**src/rtl/seg_pkg.sv**
```systemverilog
// Shared definitions for the 7-segment display path: active-low segment
// patterns for the 16 hex glyphs ([6:0] = g,f,e,d,c,b,a), the blank code and
// the per-digit capture state encoding.
package seg_pkg;

  localparam logic [6:0] SEG_0 = 7'h40;
  localparam logic [6:0] SEG_1 = 7'h79;
  localparam logic [6:0] SEG_2 = 7'h24;
  localparam logic [6:0] SEG_3 = 7'h30;
  localparam logic [6:0] SEG_4 = 7'h19;
  localparam logic [6:0] SEG_5 = 7'h12;
  localparam logic [6:0] SEG_6 = 7'h02;
  localparam logic [6:0] SEG_7 = 7'h58;
  localparam logic [6:0] SEG_8 = 7'h00;
  localparam logic [6:0] SEG_9 = 7'h10;
  localparam logic [6:0] SEG_A = 7'h08;
  localparam logic [6:0] SEG_B = 7'h03;
  localparam logic [6:0] SEG_C = 7'h46;
  localparam logic [6:0] SEG_D = 7'h21;
  localparam logic [6:0] SEG_E = 7'h06;
  localparam logic [6:0] SEG_F = 7'h0E;

  // All segments and the DP dark.
  localparam logic [7:0] SEG_BLANK = 8'hFF;

  typedef enum logic {
    WAIT     = 1'b0,
    CAPTURED = 1'b1
  } scan_state_t;

endpackage

```
**src/rtl/seg_to_hex.sv**
```systemverilog
// Combinational inverse of the hex-to-7-seg encoder: maps an active-low
// segment pattern back to its nibble and flags patterns that are not a glyph.
module seg_to_hex
  import seg_pkg::*;
(
  input  logic [6:0] seg,
  output logic       valid,
  output logic [3:0] nibble
);

  // Table lookup; unknown patterns decode to 0 with valid low.
  always_comb begin
    // NOTE: every output gets a default before the case so no path leaves it
    // unassigned, which would otherwise infer a latch.
    valid  = 1'b1;
    nibble = 4'h0;
    case (seg)
      SEG_0:   nibble = 4'h0;
      SEG_1:   nibble = 4'h1;
      SEG_2:   nibble = 4'h2;
      SEG_3:   nibble = 4'h3;
      SEG_4:   nibble = 4'h4;
      SEG_5:   nibble = 4'h5;
      SEG_6:   nibble = 4'h6;
      SEG_7:   nibble = 4'h7;
      SEG_8:   nibble = 4'h8;
      SEG_9:   nibble = 4'h9;
      SEG_A:   nibble = 4'hA;
      SEG_B:   nibble = 4'hB;
      SEG_C:   nibble = 4'hC;
      SEG_D:   nibble = 4'hD;
      SEG_E:   nibble = 4'hE;
      SEG_F:   nibble = 4'hF;
      default: valid  = 1'b0;
    endcase
  end

endmodule

```
**src/rtl/seg_scan_decoder.sv**
```systemverilog
// Snoops a multiplexed, active-low 7-segment anode/segment bus, samples each
// digit once it has been stable for STABLE_CYCLES cycles, and publishes a
// complete scan as one 4*DIGITS-bit word plus per-digit DP bits.
// Optional build macro SEG_ERR_CNT_EN adds err_cnt_o, a saturating count of
// undecodable captures.
module seg_scan_decoder
  import seg_pkg::*;
#(
  parameter int DIGITS        = 8,
  parameter int STABLE_CYCLES = 4
) (
  input  logic                  clk,
  input  logic                  rst,
  input  logic [DIGITS-1:0]     an_i,
  input  logic [7:0]            seg_i,
  output logic [4*DIGITS-1:0]   word_o,
  output logic [DIGITS-1:0]     dp_o,
  output logic                  frame_done_o,
  output logic                  err_o
`ifdef SEG_ERR_CNT_EN
  ,
  output logic [15:0]           err_cnt_o
`endif
);

  localparam int CNT_W = (STABLE_CYCLES > 1) ? $clog2(STABLE_CYCLES) : 1;
  localparam int IDX_W = (DIGITS > 1) ? $clog2(DIGITS) : 1;
  localparam logic [CNT_W-1:0] CNT_MAX = CNT_W'(STABLE_CYCLES - 1);

  scan_state_t       state, state_next;
  logic [DIGITS-1:0] an_prev;
  logic [7:0]        seg_prev;
  logic [CNT_W-1:0]  cnt, cnt_cur;
  logic [DIGITS-1:0] an_lit;
  logic              one_hot;
  logic              changed;
  logic              stable_hit;
  logic              capture;
  logic [IDX_W-1:0]  digit;
  logic              code_valid;
  logic [3:0]        code_nibble;

  logic [DIGITS-1:0]   mask, mask_next;
  logic [4*DIGITS-1:0] shadow_word;
  logic [DIGITS-1:0]   shadow_dp;
  logic                shadow_err, shadow_err_next;
  logic                frame_full;

  seg_to_hex u_seg_to_hex (
    .seg    (seg_i[6:0]),
    .valid  (code_valid),
    .nibble (code_nibble)
  );

  assign an_lit     = ~an_i;
  assign one_hot    = (an_lit != '0) && ((an_lit & (an_lit - DIGITS'(1))) == '0);
  assign changed    = (an_i != an_prev) || (seg_i != seg_prev);
  assign stable_hit = one_hot && (cnt_cur == CNT_MAX);
  assign frame_full = &mask;

  // Position of the lit anode; only meaningful when one_hot is set.
  always_comb begin
    digit = '0;
    for (int k = 0; k < DIGITS; k++) begin
      if (an_lit[k]) digit = IDX_W'(k);
    end
  end

  // Dwell length of the current bus value, saturating at the sample point.
  always_comb begin
    if (changed || !one_hot) cnt_cur = '0;
    else if (cnt == CNT_MAX) cnt_cur = cnt;
    else                     cnt_cur = cnt + 1'b1;
  end

  // Previous bus value and stability counter.
  always_ff @(posedge clk) begin
    // NOTE: sequential state uses non-blocking assignments so every register
    // sees the pre-edge values of the others, independent of statement order.
    if (rst) begin
      an_prev  <= '1;
      seg_prev <= SEG_BLANK;
      cnt      <= '0;
    end else begin
      an_prev  <= an_i;
      seg_prev <= seg_i;
      cnt      <= cnt_cur;
    end
  end

  // FSM state register.
  always_ff @(posedge clk) begin
    if (rst) state <= WAIT;
    else     state <= state_next;
  end

  // FSM next state: one capture per stable dwell, re-armed by any bus change.
  always_comb begin
    state_next = state;
    case (state)
      WAIT:     if (capture) state_next = CAPTURED;
      CAPTURED: if (changed || !one_hot) state_next = capture ? CAPTURED : WAIT;
      default:  state_next = WAIT;
    endcase
  end

  // FSM output: sample strobe. A change leaving CAPTURED may capture at once
  // only when a single stable cycle suffices.
  always_comb begin
    capture = stable_hit && ((state == WAIT) || changed);
  end

  // Mask and shadow error bookkeeping; a capture in the copy cycle seeds the
  // next frame instead of being lost.
  always_comb begin
    mask_next       = frame_full ? '0 : mask;
    shadow_err_next = frame_full ? 1'b0 : shadow_err;
    if (capture) begin
      mask_next       = mask_next | an_lit;
      shadow_err_next = shadow_err_next | ~code_valid;
    end
  end

  // Shadow frame capture and publication to the output registers.
  always_ff @(posedge clk) begin
    // NOTE: the shadow word is explicitly cleared on reset; it is a register
    // bank, not a RAM, so the reset costs nothing and keeps state defined.
    if (rst) begin
      mask         <= '0;
      shadow_word  <= '0;
      shadow_dp    <= '0;
      shadow_err   <= 1'b0;
      word_o       <= '0;
      dp_o         <= '0;
      err_o        <= 1'b0;
      frame_done_o <= 1'b0;
    end else begin
      mask         <= mask_next;
      shadow_err   <= shadow_err_next;
      frame_done_o <= frame_full;
      if (frame_full) begin
        word_o <= shadow_word;
        dp_o   <= shadow_dp;
        err_o  <= shadow_err;
      end
      if (capture) begin
        shadow_word[4*digit +: 4] <= code_nibble;
        shadow_dp[digit]          <= ~seg_i[7];
      end
    end
  end

`ifdef SEG_ERR_CNT_EN
  logic [15:0] err_cnt;

  // Saturating count of undecodable captures, cleared only by reset.
  always_ff @(posedge clk) begin
    if (rst)                                               err_cnt <= '0;
    else if (capture && !code_valid && err_cnt != 16'hFFFF) err_cnt <= err_cnt + 16'd1;
  end

  assign err_cnt_o = err_cnt;
`endif

endmodule

```
**config.mk**
```make
export PLATFORM = asap7
export DESIGN_NAME = seg_scan_decoder
export DESIGN_NICKNAME = d
export VERILOG_FILES = /design/src/rtl/seg_pkg.sv /design/src/rtl/seg_to_hex.sv /design/src/rtl/seg_scan_decoder.sv
export SDC_FILE = /design/constraint.sdc
export NUM_CORES = 1
export LEC_CHECK = 0
export BUFFER_PORTS_ARGS = -buffer_cell BUFx2_ASAP7_75t_R
export CELL_PAD_IN_SITES_DETAIL_PLACEMENT = 0
export CELL_PAD_IN_SITES_GLOBAL_PLACEMENT = 2
export CORE_MARGIN = 1.2
export CORE_UTILIZATION = 42
export CORNER = BC
export DETAILED_ROUTE_END_ITERATION = 16
export GPL_TIMING_DRIVEN = 0
export PLACE_DENSITY_LB_ADDON = 0.1
export REMOVE_ABC_BUFFERS = 1
export SETUP_SLACK_MARGIN = 40.0
export SKIP_LAST_GASP = 1
export SLEW_MARGIN = 20
export SYNTH_ARGS = -nofsm -noshare
export SYNTH_HDL_FRONTEND = slang
export SYNTH_HIERARCHICAL = 1
export SYNTH_MINIMUM_KEEP_SIZE = 0
export SYNTH_SLANG_ARGS = --single-unit
export TNS_END_PERCENT = 30
```
**constraint.sdc**
```tcl
# times in ps, capacitances in fF
create_clock -name clk -period 580 [get_ports clk]
set_input_delay 0 -clock clk [delete_from_list [all_inputs] [get_ports clk]]
set_output_delay 0 -clock clk [all_outputs]
set_load 5 [all_outputs]
```
* Word level (Yosys, flattened, before mapping)
Cells that the tools add are included.
Word-level totals: register bits 110, input bits 18, output and inout bits 42, word-level logic and storage cells 80
Cells by class: add/sub/neg operators 3, $lt $le $gt $ge 2, equal/unequal tests 19, shift operators 2, mux-type cells 22, bitwise operators 7, reductions and logical operators 13
Operators by type and width (number):
- one-hot mux 4 bit (15 select lines) | 1
- negator 5 -> 34 bit | 1
- variable shift 4 x 34 -> 32 bit (first input constant) | 1
- variable part select 4 x 34 -> 32 bit | 1
- bitwise mux 32 bit | 1
- == test 7 bit (second input constant) | 4
- == test 7 x 5 -> 1 bit (second input constant) | 3
- == test 7 x 6 -> 1 bit (second input constant) | 3
- two-way mux 3 bit | 6
- two-way mux 8 bit | 2
- inequality test 8 bit | 2
- OR reduction 16 bit | 1
- == test 7 x 2 -> 1 bit (second input constant) | 2
- == test 7 x 4 -> 1 bit (second input constant) | 2
- bitwise AND 8 bit | 1
- bitwise mux 8 bit | 1
- zero test 8 bit | 1
- NOT 8 bit | 1
- bitwise OR 8 bit | 1
- AND reduction 8 bit | 1
- nonzero test 8 bit | 1
- subtractor 8 x 1 -> 8 bit (second input constant) | 1
- == test 7 x 3 -> 1 bit (second input constant) | 1
- zero test 7 bit | 1
- 13 further kinds | 28

* Longest topological paths before layout
Gate-level depths: netlist of the first run.
depth in word-level cells 14, gate-level depth with buffers 9, depth with buffers taken out 8

* Cells and area by module
The synthesis of the first run kept the hierarchy.
By module, submodules not included:
- seg_scan_decoder | instances 1, cells an instance 529, area each 70.144 µm², seq. area each 32.076 µm²
- seg_to_hex | instances 1, cells an instance 58, area each 5.628 µm², seq. area each 0.000 µm²

* Worst setup path after synthesis of the first run
OpenSTA, ideal clock, no wires.
path type register to register, start point register seg_prev[3], end point register shadow_err, library setup time 14.4 ps, data arrival time 199.7 ps, data required time 565.6 ps, slack 365.9 ps, cell stages (with the launch flop) 8, buffers on the path 1, clock period less this slack 214.1 ps, path through DFFHQNx1 -> XNOR2x2 -> OR4x1 -> OR3x1 -> OR3x2 -> BUFx3 -> OR4x1 -> OAI21x1
Between the ends: cells in the longest elaborated chain, start to end 8, elaborated cells on any way between the ends 9, those cells by class eq/ne: 2; mux: 2; reduce/logical: 5
Ends and longest elaborated chain:
- start: declaration | RTL line seg_scan_decoder.sv:32 | logic [7:0] seg_prev;
- start signal: assignment | RTL line seg_scan_decoder.sv:86 | seg_prev <= seg_i;
- inequality test 8 bit * | RTL line seg_scan_decoder.sv:57 | assign changed = (an_i != an_prev) || (seg_i != seg_prev);
- logical OR 1 bit * | RTL line seg_scan_decoder.sv:57
- logical OR 1 bit | RTL line seg_scan_decoder.sv:71 | if (changed || !one_hot) cnt_cur = '0;
- two-way mux 2 bit | RTL line seg_scan_decoder.sv:71
- == test 2 bit | RTL line seg_scan_decoder.sv:58 | assign stable_hit = one_hot && (cnt_cur == CNT_MAX);
- logical AND 1 bit | RTL line seg_scan_decoder.sv:58
- logical AND 1 bit * | RTL line seg_scan_decoder.sv:110 | capture = stable_hit && ((state == WAIT) || changed);
- two-way mux 1 bit * | RTL line seg_scan_decoder.sv:118 | if (capture) begin
- end signal: assignment | RTL line seg_scan_decoder.sv:139 | shadow_err <= shadow_err_next;
- end: declaration | RTL line seg_scan_decoder.sv:46 | logic shadow_err, shadow_err_next;
Every way passes the cells marked *; elsewhere a longest branch is shown, timed or not. A chain may end at the register's enable or synchronous reset.

* Final worst setup path of the first run
start point register mask[3], end point register dp_o[0]
Between the ends: cells in the longest elaborated chain, start to end 1
Ends and longest elaborated chain:
- start: declaration | RTL line seg_scan_decoder.sv:43 | logic [DIGITS-1:0] mask, mask_next;
- start signal: assignment | RTL line seg_scan_decoder.sv:138 | mask <= mask_next;
- AND reduction 8 bit | RTL line seg_scan_decoder.sv:59 | assign frame_full = &mask;
- end signal: assignment | RTL line seg_scan_decoder.sv:143 | dp_o <= shadow_dp;
- end: declaration | RTL line seg_scan_decoder.sv:17 | output logic [DIGITS-1:0] dp_o,
Every way passes these cells.

==> impl_metrics.xml, run 1 <==
<?xml version="1.0" encoding="UTF-8"?>
<metrics>
  <group name="logic_synthesis">
    <metric name="synthesis.yosys.warnings" unit="">33</metric>
    <metric name="ys_seq_area_share" unit="%">42.3</metric>
    <metric name="synthCells" unit="">587</metric>
    <metric name="avgSynthCellArea" unit="um2">0.129</metric>
    <metric name="syn-cell-area" unit="um2">75.8</metric>
    <metric name="postSynthRegisterBits" unit="">110</metric>
    <metric name="yosys.cell_types.count" unit="">32</metric>
  </group>
  <group name="floorplan">
    <metric name="coreArea" unit="um2">176</metric>
    <metric name="die_y" unit="um">15.8</metric>
    <metric name="floorplan.io_pins" unit="">60</metric>
    <metric name="initial_core_util" unit="%">42.9</metric>
    <metric name="chipWidth" unit="um">15.8</metric>
    <metric name="num_rows" unit="">49</metric>
    <metric name="design.die.area" unit="um2">251</metric>
  </group>
  <group name="finish">
    <metric name="most-common-layout-cells" unit="">DFFHQNx1 (110), BUFx2 (101), INVx1 (73), OA211x2 (65), AO21x1 (47)</metric>
    <metric name="final_design_area_no_fill" unit="um2">85.3</metric>
    <metric name="post_route_cells_drive_above_1_share" unit="%">36.7</metric>
    <metric name="final_nets" unit="">681</metric>
    <metric name="insertedDiodeCount" unit="">0</metric>
    <metric name="area.sequential" unit="um2">32.1</metric>
    <metric name="flow.area_growth_from_synthesis" unit="%">12.5</metric>
    <metric name="area_of_combinational_cells_with_multiple_inputs" unit="um2">36.7</metric>
    <metric name="final.fill_count" unit="">953</metric>
    <metric name="layout_commonest_cell" unit="">DFFHQNx1</metric>
  </group>
  <group name="clock_network">
    <metric name="worst_skew_pair.late_latency" unit="ps">51</metric>
    <metric name="clock_tree.root_cell" unit="">BUFx4</metric>
    <metric name="tritoncts_clock_tree" unit="">built</metric>
    <metric name="holdBufCountCts" unit="">41</metric>
    <metric name="postCtsSetupRepairBufs" unit="">0</metric>
    <metric name="cts_h_tree_lvls" unit="">3</metric>
    <metric name="clock-sinks" unit="">110</metric>
    <metric name="post_cts.resized_instances" unit="">0</metric>
    <metric name="cts_buffers" unit="">9</metric>
    <metric name="cts.reportedPaths.clkPinSlew" unit="ps">23</metric>
    <metric name="clockBufferDepth" unit="">2</metric>
  </group>
  <group name="sta">
    <metric name="finalCritPeriodShare" unit="%">44.6</metric>
    <metric name="finalSetupViolations" unit="">0</metric>
    <metric name="worst_slew_margin_rel" unit="%">40.0</metric>
    <metric name="worst_margin_pin_slew" unit="ps">192</metric>
    <metric name="final.min_clock_period" unit="ps">258</metric>
    <metric name="fin_hold_ws" unit="ps">3.07</metric>
    <metric name="clock-skew-final" unit="ps">4.01</metric>
    <metric name="timing.final.max_slew_violations" unit="">0</metric>
    <metric name="timing.setup.tns" unit="ps">0</metric>
    <metric name="maxClockFrequency" unit="MHz">3870</metric>
    <metric name="postLayoutSetupSlackWorst" unit="ps">322</metric>
    <metric name="final-hold-violation-count" unit="">0</metric>
    <metric name="unrepaired_setup_endpoints_after_global_routing" unit="">no</metric>
  </group>
  <group name="run_status">
    <metric name="outcome" unit="">completed</metric>
  </group>
  <group name="pwr">
    <metric name="internal_power" unit="mW">0.391</metric>
    <metric name="p_clk_share" unit="%">35.7</metric>
    <metric name="ir_drop_worst_case_vdd" unit="mV">1.66</metric>
    <metric name="power.share.combinational" unit="%">8.7</metric>
    <metric name="p_sw" unit="mW">0.124</metric>
    <metric name="seq_power_share" unit="%">55.6</metric>
    <metric name="leakage" unit="nW">57.1</metric>
    <metric name="power_density" unit="nW/um2">6040</metric>
    <metric name="power.switching_fraction" unit="%">24.1</metric>
  </group>
  <group name="detailed_routing">
    <metric name="route.detailed.wl_per_inst" unit="um">1.90</metric>
    <metric name="antenna_violating_nets_post_route" unit="">0</metric>
    <metric name="route.vias.total" unit="">5236</metric>
    <metric name="remaining_drc_errors" unit="">0</metric>
    <metric name="drtPass1Iterations" unit="">4</metric>
    <metric name="finalWirelength" unit="um">1450</metric>
    <metric name="dr.first_iter.drc_count" unit="">136</metric>
    <metric name="detail_route.vias_per_cell" unit="">6.84</metric>
  </group>
  <group name="worst_setup_path">
    <metric name="critPathLaunchType" unit="">register</metric>
    <metric name="sort_of_element_at_the_end_of_the_critical_path" unit="">register</metric>
    <metric name="reg2reg_depth" unit="">6</metric>
    <metric name="critical_path.reg2reg.startpoint" unit="">mask[3]</metric>
    <metric name="r2r-end" unit="">dp_o[0]</metric>
    <metric name="critical_path_class" unit="">reg2reg</metric>
    <metric name="cp_data_required_time" unit="ps">629</metric>
    <metric name="maximum_fanout_along_the_worst_path" unit="">37</metric>
    <metric name="worst_ep_arrival_time" unit="ps">307</metric>
    <metric name="register_to_register_path_setup_slack" unit="ps">322</metric>
  </group>
  <group name="run">
    <metric name="drv.max_cap_violation_count" unit="">0</metric>
  </group>
  <group name="global_route">
    <metric name="first_global_vias" unit="">4878</metric>
    <metric name="grt_start_max_net_pins" unit="">69</metric>
    <metric name="grt_util_all_layers" unit="%">7.27</metric>
    <metric name="globalRoute.totalOverflow" unit="">0</metric>
    <metric name="grt_first_pass_wirelength" unit="um">2340</metric>
  </group>
  <group name="place">
    <metric name="gpl.final_weighted_congestion" unit="">0.518</metric>
    <metric name="pre_cts_slack" unit="ps">318</metric>
    <metric name="dpl.hpwl" unit="um">992</metric>
    <metric name="place_area" unit="um2">80.2</metric>
    <metric name="port_buffers" unit="">59</metric>
  </group>
  <group name="worst_hold_path">
    <metric name="timing.hold.worst_path_depth" unit="">4</metric>
    <metric name="destination_of_the_worst_hold_path" unit="">seg_prev[1]</metric>
    <metric name="hold_class" unit="">in2reg</metric>
    <metric name="holdCritStartpoint" unit="">seg_i[1]</metric>
  </group>
</metrics>
## worst max-delay path by stage
stage	from	endpoint	slack [ps]
3_3_place_gp	mask[3]	dp_o[0]	213
3_5_place_dp	rst	shadow_dp[7]	318
5_1_grt	mask[3]	dp_o[0]	311
2_1_floorplan	mask[3]	mask[0]	261
4_1_cts	mask[3]	dp_o[0]	327
6_report	mask[3]	dp_o[0]	322
## stage by stage
stage,total power [mW],cells,utilization (%)
floorplan,0.323,550,-
global placement,0.337,707,45.1
detailed placement,0.337,709,45.4
CTS,0.518,766,48.3
global route,0.529,766,48.3
finish,0.515,766,48.3
## metal layers
| layer | track usage [%] | up-vias | wire [um] |
|---|---|---|---|
| M6 | 0 | 0 | 0 |
| M3 | 14.8 | 178 | 697 |
| M7 | 0 | - | 0 |
| M2 | 16.5 | 2866 | 632 |
| M5 | 2.11 | 0 | 40 |
| M4 | 1.87 | 45 | 81 |
| M1 | - | 2147 | - |
## area by class of cell
class	count	area share (%)
inverters	80	4.22
flip-flops and latches	110	37.6
multi-input cells	360	43.1
repair buffers	102	9.23
clock inverters	2	0.256
clock buffers	14	2.22
well taps	98	3.35
## kinds of logic (layout without fill, tap and decap cells)
| logic type | count (synthesis) | after routing | synth area share [%] |
|---|---|---|---|
| xor+xnor | 15 | 15 | 3.23 |
| simple gates | 208 | 208 | 25.1 |
| flops | 110 | 110 | 42.3 |
| buf+inv | 117 | 198 | 9.26 |
| compound gates | 137 | 137 | 20.1 |
## sequential cells by signal, indices dropped and copies added, names as in the netlist
register,count
err_o,1
word_o,32
cnt,2
shadow_word,32
frame_done_o,1
dp_o,8
seg_prev,8
shadow_dp,8
state,1
shadow_err,1
mask,8
an_prev,8
## synthesized netlist by cell type
cell,n,area (um2)
OR5x1,1,0.117
NAND3x1,2,0.321
AO211x2,3,0.700
NAND2x1,35,3.06
XNOR2x1,3,0.525
DFFHQNx1,110,32.1
AND3x2,1,0.102
BUFx3,5,0.437
AO21x2,1,0.102
INVx1,74,3.24
AND4x1,7,0.714
INVx2,6,0.350
BUFx6f,9,1.31
OR3x2,1,0.102
OA211x2,65,7.58
AND5x1,3,0.350
OR3x1,45,3.94
AND3x1,27,2.36
NOR3x1,1,0.160
AO21x1,47,4.11
XNOR2x2,12,1.92
OR4x1,19,1.94
OAI21x1,12,1.40
AND2x2,15,1.31
AOI21x1,4,0.467
NOR2x1,30,2.62
BUFx2,23,1.68
AOI211x1,4,0.700
OR4x2,1,0.117
OR2x2,19,1.66
OAI22x1,1,0.146
NOR2x2,1,0.146
## worst max-delay path, stage by stage (launching register included)
cell	delay (ps)
DFFHQNx1	43
OR4x1	69
NOR2x2	37
BUFx16f	25
BUFx12f	22
NAND2x1	8
OA211x2	26
## power by group through the flow
stage                     Clock, mW  Sequential, mW  Combinational (mW)
final                         0.184           0.286              0.0448
after global routing          0.195           0.286              0.0469
after CTS                     0.187           0.286              0.0449
after detailed placement          0           0.298              0.0388
after global placement            0           0.298              0.0387
after floorplan                   0           0.298              0.0247
(Power assumes the default switching activity.)
==> inputs of run 2 (changes only) <==
CORE_UTILIZATION = 35   (was 42)
clock period = 220 ps   (was 580 ps; I/O delays follow)
==> impl_metrics.xml, run 2 (synthesized netlist as in run 1, its figures left out) <==
<?xml version="1.0" encoding="UTF-8"?>
<metrics>
  <group name="clock_network">
    <metric name="clockBufferDepth" unit="">2</metric>
    <metric name="cts_buffers" unit="">9</metric>
    <metric name="clock-sinks" unit="">110</metric>
    <metric name="cts.reportedPaths.clkPinSlew" unit="ps">25</metric>
    <metric name="cts_h_tree_lvls" unit="">3</metric>
    <metric name="clock_tree.root_cell" unit="">BUFx4</metric>
    <metric name="tritoncts_clock_tree" unit="">built</metric>
    <metric name="worst_skew_pair.late_latency" unit="ps">52</metric>
  </group>
  <group name="worst_hold_path">
    <metric name="holdCritStartpoint" unit="">rst</metric>
    <metric name="destination_of_the_worst_hold_path" unit="">an_prev[4]</metric>
    <metric name="timing.hold.worst_path_depth" unit="">2</metric>
    <metric name="hold_class" unit="">in2reg</metric>
  </group>
  <group name="sta">
    <metric name="worst_slew_margin_rel" unit="%">45.4</metric>
    <metric name="worst_margin_pin_slew" unit="ps">175</metric>
    <metric name="maxClockFrequency" unit="MHz">4550</metric>
    <metric name="unrepaired_setup_endpoints_after_global_routing" unit="">yes</metric>
    <metric name="finalCritPeriodShare" unit="%">99.9</metric>
    <metric name="finalSetupViolations" unit="">0</metric>
    <metric name="postLayoutSetupSlackWorst" unit="ps">0.328</metric>
    <metric name="final.min_clock_period" unit="ps">220</metric>
    <metric name="final-hold-violation-count" unit="">0</metric>
    <metric name="timing.final.max_slew_violations" unit="">0</metric>
    <metric name="clock-skew-final" unit="ps">4.37</metric>
  </group>
  <group name="pwr">
    <metric name="ir_drop_worst_case_vdd" unit="mV">4.25</metric>
    <metric name="power.share.combinational" unit="%">8.8</metric>
    <metric name="power.switching_fraction" unit="%">25.3</metric>
    <metric name="p_sw" unit="mW">0.346</metric>
    <metric name="p_clk_share" unit="%">36.0</metric>
    <metric name="power_density" unit="nW/um2">15500</metric>
    <metric name="seq_power_share" unit="%">55.2</metric>
    <metric name="internal_power" unit="mW">1.02</metric>
    <metric name="leakage" unit="nW">59.9</metric>
  </group>
  <group name="place">
    <metric name="gpl.final_weighted_congestion" unit="">0.516</metric>
    <metric name="pre_cts_slack" unit="ps">-47.2</metric>
    <metric name="place_area" unit="um2">80.5</metric>
    <metric name="dpl.hpwl" unit="um">1030</metric>
    <metric name="port_buffers" unit="">59</metric>
  </group>
  <group name="worst_setup_path">
    <metric name="critical_path.reg2reg.startpoint" unit="">an_prev[2]</metric>
    <metric name="critPathLaunchType" unit="">register</metric>
    <metric name="r2r-end" unit="">shadow_word[20]</metric>
    <metric name="critical_path_class" unit="">reg2reg</metric>
    <metric name="maximum_fanout_along_the_worst_path" unit="">8</metric>
    <metric name="cp_data_required_time" unit="ps">271</metric>
    <metric name="reg2reg_depth" unit="">6</metric>
    <metric name="register_to_register_path_setup_slack" unit="ps">0.3</metric>
    <metric name="worst_ep_arrival_time" unit="ps">270</metric>
    <metric name="sort_of_element_at_the_end_of_the_critical_path" unit="">register</metric>
  </group>
  <group name="finish">
    <metric name="flow.area_growth_from_synthesis" unit="%">16.2</metric>
    <metric name="largest_registers" unit="">shadow_word: 32 flops, word_o: 32 flops</metric>
    <metric name="layout_commonest_cell" unit="">DFFHQNx1</metric>
    <metric name="insertedDiodeCount" unit="">0</metric>
    <metric name="final.fill_count" unit="">1123</metric>
    <metric name="post_route_cells_drive_above_1_share" unit="%">39.5</metric>
    <metric name="area.sequential" unit="um2">32.1</metric>
    <metric name="final_util" unit="%">42.1</metric>
    <metric name="most-common-layout-cells" unit="">DFFHQNx1 (110), BUFx2 (104), INVx1 (73), OA211x2 (65), AO21x1 (47)</metric>
    <metric name="final_nets" unit="">702</metric>
    <metric name="final_design_area_no_fill" unit="um2">88.1</metric>
    <metric name="area_of_combinational_cells_with_multiple_inputs" unit="um2">38.0</metric>
  </group>
  <group name="floorplan">
    <metric name="chipWidth" unit="um">17.1</metric>
    <metric name="design.die.area" unit="um2">293</metric>
    <metric name="coreArea" unit="um2">209</metric>
    <metric name="die_y" unit="um">17.1</metric>
    <metric name="floorplan.io_pins" unit="">60</metric>
    <metric name="initial_core_util" unit="%">36.2</metric>
    <metric name="num_rows" unit="">53</metric>
  </group>
  <group name="global_route">
    <metric name="first_global_vias" unit="">4944</metric>
    <metric name="grt_util_all_layers" unit="%">6.96</metric>
    <metric name="grt_start_max_net_pins" unit="">69</metric>
    <metric name="globalRoute.totalOverflow" unit="">0</metric>
    <metric name="grt_first_pass_wirelength" unit="um">2630</metric>
  </group>
  <group name="run">
    <metric name="drv.max_cap_violation_count" unit="">0</metric>
  </group>
  <group name="detailed_routing">
    <metric name="detail_route.vias_per_cell" unit="">6.85</metric>
    <metric name="drtPass1Iterations" unit="">3</metric>
    <metric name="remaining_drc_errors" unit="">0</metric>
    <metric name="route.vias.total" unit="">5445</metric>
    <metric name="finalWirelength" unit="um">1670</metric>
    <metric name="antenna_violating_nets_post_route" unit="">0</metric>
    <metric name="dr.first_iter.drc_count" unit="">132</metric>
    <metric name="route.detailed.wl_per_inst" unit="um">2.10</metric>
  </group>
  <group name="run_status">
    <metric name="outcome" unit="">completed</metric>
  </group>
</metrics>
## run 2: cell count changes in the layout (fill, tap and decap cells not counted), moves of 2 or more
cell / previous run / this run
NOR2x2: 2 / 6
INVx3: 0 / 2
BUFx3: 0 / 11
OR4x2: 1 / 3
NOR2x1: 29 / 25
OR3x2: 1 / 4
BUFx2: 101 / 104
NOR3x2: 0 / 2
## run 2: metal layers
metal / wire length, um / global-route usage (%)
M3: 791 / 13.4
M2: 754 / 17.2
M4: 88 / 1.49
M5: 35 / 1.76
M6: 0 / 0
M7: 0 / 0
## run 2: metrics by stage
| step | std cells | TNS, ps | power (mW) | hold WS (ps) |
|---|---|---|---|---|
| floorplan | 550 | -4483 | 0.850 | 4.55 |
| global placement | 715 | -11267 | 0.888 | 26.6 |
| detailed placement | 717 | -3049 | 0.888 | 26.5 |
| CTS | 794 | 0 | 1.37 | 0.447 |
| global route | 795 | -20.5 | 1.40 | 1.18 |
| finish | 795 | 0 | 1.37 | 1.54 |
## run 2: cell type report
| type | instances | area share (%) |
|---|---|---|
| clock buffer | 12 | 1.94 |
| clock inverter | 4 | 0.464 |
| inverter | 80 | 4.11 |
| multi-input combinational | 366 | 43.1 |
| sequential | 110 | 36.4 |
| tap | 106 | 3.51 |
| timing repair buffer | 117 | 10.4 |
## run 2: worst max-delay path by stage
| stage | startpoint | endpoint |
|---|---|---|
| 2_1_floorplan | mask[3] | mask[0] |
| 3_3_place_gp | mask[3] | mask[2] |
| 3_5_place_dp | rst | shadow_word[14] |
| 4_1_cts | seg_prev[3] | shadow_word[19] |
| 5_1_grt | an_prev[2] | shadow_word[20] |
| 6_report | an_prev[2] | shadow_word[20] |
## run 2: power by group through the flow
stage          Combinational (mW)  Clock (mW)  Sequential [mW]
3_5_place_dp                0.103           0            0.785
5_1_grt                     0.127       0.521            0.755
2_1_floorplan              0.0651           0            0.785
4_1_cts                     0.121       0.497            0.755
6_report                    0.121       0.492            0.755
3_3_place_gp                0.103           0            0.785
## run 2: what timing repair did
| action | CTS | global route |
|---|---|---|
| endpoints found under the setup margin | 94 | 71 |
| hold buffers | 44 | 1 |
| gates cloned | 6 | 0 |
| setup buffers | 11 | 0 |
| gates resized for setup | 7 | 5 |
| endpoints found under the hold margin | 30 | 1 |
| pin swaps | 7 | 17 |
## run 2: worst max-delay path: stages, from the launching register on
cell,delay (ps)
DFFHQNx1,40
XNOR2x2,27
OR4x1,27
OR3x2,32
OR3x4,46
OA211x2,26
AO21x1,17
==> inputs of run 3 (changes only) <==
CAP_MARGIN = 40   (was default)
CORE_UTILIZATION = 25   (was 35)
==> impl_metrics.xml, run 3 (synthesized netlist as in run 1, its figures left out) <==
<?xml version="1.0" encoding="UTF-8"?>
<metrics>
  <group name="sta">
    <metric name="worst_margin_pin_slew" unit="ps">172</metric>
    <metric name="timing.final.max_slew_violations" unit="">0</metric>
    <metric name="postLayoutSetupSlackWorst" unit="ps">-0.458</metric>
    <metric name="maxClockFrequency" unit="MHz">4540</metric>
    <metric name="timing.setup.tns" unit="ps">-0.458</metric>
    <metric name="final.min_clock_period" unit="ps">220</metric>
    <metric name="finalSetupViolations" unit="">1</metric>
    <metric name="clock-skew-final" unit="ps">4.49</metric>
    <metric name="fin_hold_ws" unit="ps">-0.412</metric>
    <metric name="unrepaired_setup_endpoints_after_global_routing" unit="">yes</metric>
    <metric name="finalCritPeriodShare" unit="%">100</metric>
    <metric name="worst_slew_margin_rel" unit="%">46.4</metric>
    <metric name="final-hold-violation-count" unit="">1</metric>
  </group>
  <group name="floorplan">
    <metric name="die_y" unit="um">19.8</metric>
    <metric name="initial_core_util" unit="%">25.7</metric>
    <metric name="coreArea" unit="um2">295</metric>
    <metric name="chipWidth" unit="um">19.8</metric>
    <metric name="floorplan.io_pins" unit="">60</metric>
    <metric name="design.die.area" unit="um2">392</metric>
    <metric name="num_rows" unit="">63</metric>
  </group>
  <group name="detailed_routing">
    <metric name="drtPass1Iterations" unit="">4</metric>
    <metric name="detail_route.vias_per_cell" unit="">6.73</metric>
    <metric name="route.detailed.wl_per_inst" unit="um">2.29</metric>
    <metric name="dr.first_iter.drc_count" unit="">124</metric>
    <metric name="route.vias.total" unit="">5461</metric>
    <metric name="finalWirelength" unit="um">1860</metric>
    <metric name="remaining_drc_errors" unit="">0</metric>
    <metric name="antenna_violating_nets_post_route" unit="">0</metric>
  </group>
  <group name="finish">
    <metric name="area.sequential" unit="um2">32.1</metric>
    <metric name="final_design_area_no_fill" unit="um2">88.3</metric>
    <metric name="largest_registers" unit="">shadow_word: 32 flops, word_o: 32 flops</metric>
    <metric name="final_util" unit="%">29.9</metric>
    <metric name="layout.cells.non_filler" unit="">811</metric>
    <metric name="flow.area_growth_from_synthesis" unit="%">16.5</metric>
    <metric name="layout_commonest_cell" unit="">DFFHQNx1</metric>
    <metric name="area_of_combinational_cells_with_multiple_inputs" unit="um2">38.1</metric>
    <metric name="post_route_cells_drive_above_1_share" unit="%">39.1</metric>
    <metric name="insertedDiodeCount" unit="">0</metric>
    <metric name="most-common-layout-cells" unit="">DFFHQNx1 (109), BUFx2 (100), INVx1 (73), OA211x2 (65), AO21x1 (47)</metric>
    <metric name="final.fill_count" unit="">1395</metric>
    <metric name="final_nets" unit="">698</metric>
  </group>
  <group name="worst_setup_path">
    <metric name="register_to_register_path_setup_slack" unit="ps">-0.5</metric>
    <metric name="sort_of_element_at_the_end_of_the_critical_path" unit="">register</metric>
    <metric name="maximum_fanout_along_the_worst_path" unit="">8</metric>
    <metric name="cp_data_required_time" unit="ps">271</metric>
    <metric name="critical_path_class" unit="">reg2reg</metric>
    <metric name="critPathLaunchType" unit="">register</metric>
    <metric name="worst_ep_arrival_time" unit="ps">271</metric>
  </group>
  <group name="pwr">
    <metric name="ir_drop_worst_case_vdd" unit="mV">2.76</metric>
    <metric name="leakage" unit="nW">59.1</metric>
    <metric name="power_density" unit="nW/um2">15300</metric>
  </group>
  <group name="global_route">
    <metric name="grt_util_all_layers" unit="%">5.69</metric>
    <metric name="grt_start_max_net_pins" unit="">69</metric>
    <metric name="first_global_vias" unit="">4990</metric>
    <metric name="globalRoute.totalOverflow" unit="">0</metric>
    <metric name="grt_first_pass_wirelength" unit="um">2770</metric>
  </group>
  <group name="clock_network">
    <metric name="cts_buffers" unit="">9</metric>
    <metric name="clockBufferDepth" unit="">2</metric>
    <metric name="tritoncts_clock_tree" unit="">built</metric>
    <metric name="clock-sinks" unit="">110</metric>
    <metric name="cts.reportedPaths.clkPinSlew" unit="ps">24</metric>
    <metric name="clock_tree.root_cell" unit="">BUFx4</metric>
    <metric name="worst_skew_pair.late_latency" unit="ps">52</metric>
    <metric name="cts_h_tree_lvls" unit="">3</metric>
  </group>
  <group name="place">
    <metric name="gpl.final_weighted_congestion" unit="">0.550</metric>
    <metric name="placed_cells_incl_taps" unit="">736</metric>
    <metric name="dpl.hpwl" unit="um">1120</metric>
    <metric name="place_area" unit="um2">80.7</metric>
    <metric name="port_buffers" unit="">59</metric>
  </group>
  <group name="run">
    <metric name="drv.max_cap_violation_count" unit="">0</metric>
  </group>
  <group name="worst_hold_path">
    <metric name="hold_class" unit="">in2reg</metric>
  </group>
  <group name="run_status">
    <metric name="outcome" unit="">complete, but fails checks</metric>
    <metric name="failed_checks" unit="">negative hold slack, negative setup slack</metric>
  </group>
</metrics>
-- run 3: path summary, 6_finish.rpt --
kind / endpoint / depth (start not counted) / from
max: shadow_word[23] / 6 / an_prev[2]
min: seg_prev[7] / 4 / seg_i[7]
max reg2reg: shadow_word[23] / 6 / an_prev[2]
min reg2reg: cnt[1] / 1 / cnt[0]
-- run 3: metal layers --
metal / routed length (um) / up-vias / global-route usage, %
M1: - / 2194 / -
M5: 55 / 0 / 1.46
M6: 0 / 0 / 0
M7: 0 / - / 0
M4: 95 / 45 / 1.42
M3: 826 / 205 / 10.3
M2: 878 / 3017 / 14.6
-- run 3: worst max-delay path, cell delays in order (launching register included) --
cell      delay [ps]
DFFHQNx1          40
XNOR2x2           27
OR4x1             27
OR3x2             33
OR3x4             46
OA211x2           27
AO21x1            17
-- run 3: report_power, final --
group	internal, mW	leakage, nW	switching, mW
clock network	0.196	1.64	0.275
registers	0.751	17.8	0.00369
logic	0.0538	39.7	0.0668
total	1.00	59.1	0.346
-- run 3: per-stage QoR --
step | total power, mW | setup WS, ps
CTS | 1.36 | -4.33
global route | 1.39 | -4.75
global placement | 0.889 | -157
detailed placement | 0.890 | -57.3
finish | 1.35 | -0.458
floorplan | 0.850 | -99.2
-- run 3: area by class of cell --
type	count	share of cell area (%)
Timing Repair Buffer	112	9.78
Tap cell	126	4.16
Inverter	80	4.10
Clock inverter	4	0.694
Multi-Input combinational cell	367	43.1
Sequential cell	110	36.4
Clock buffer	12	1.80
-- run 3: timing repair --
item,4_1_cts,5_1_grt
hold endpoints to repair,29,0
hold buffers,41,0
resized for setup,8,5
pin swaps,14,18
setup buffers,9,2
cloned,6,1
endpoints found under the setup margin,94,77
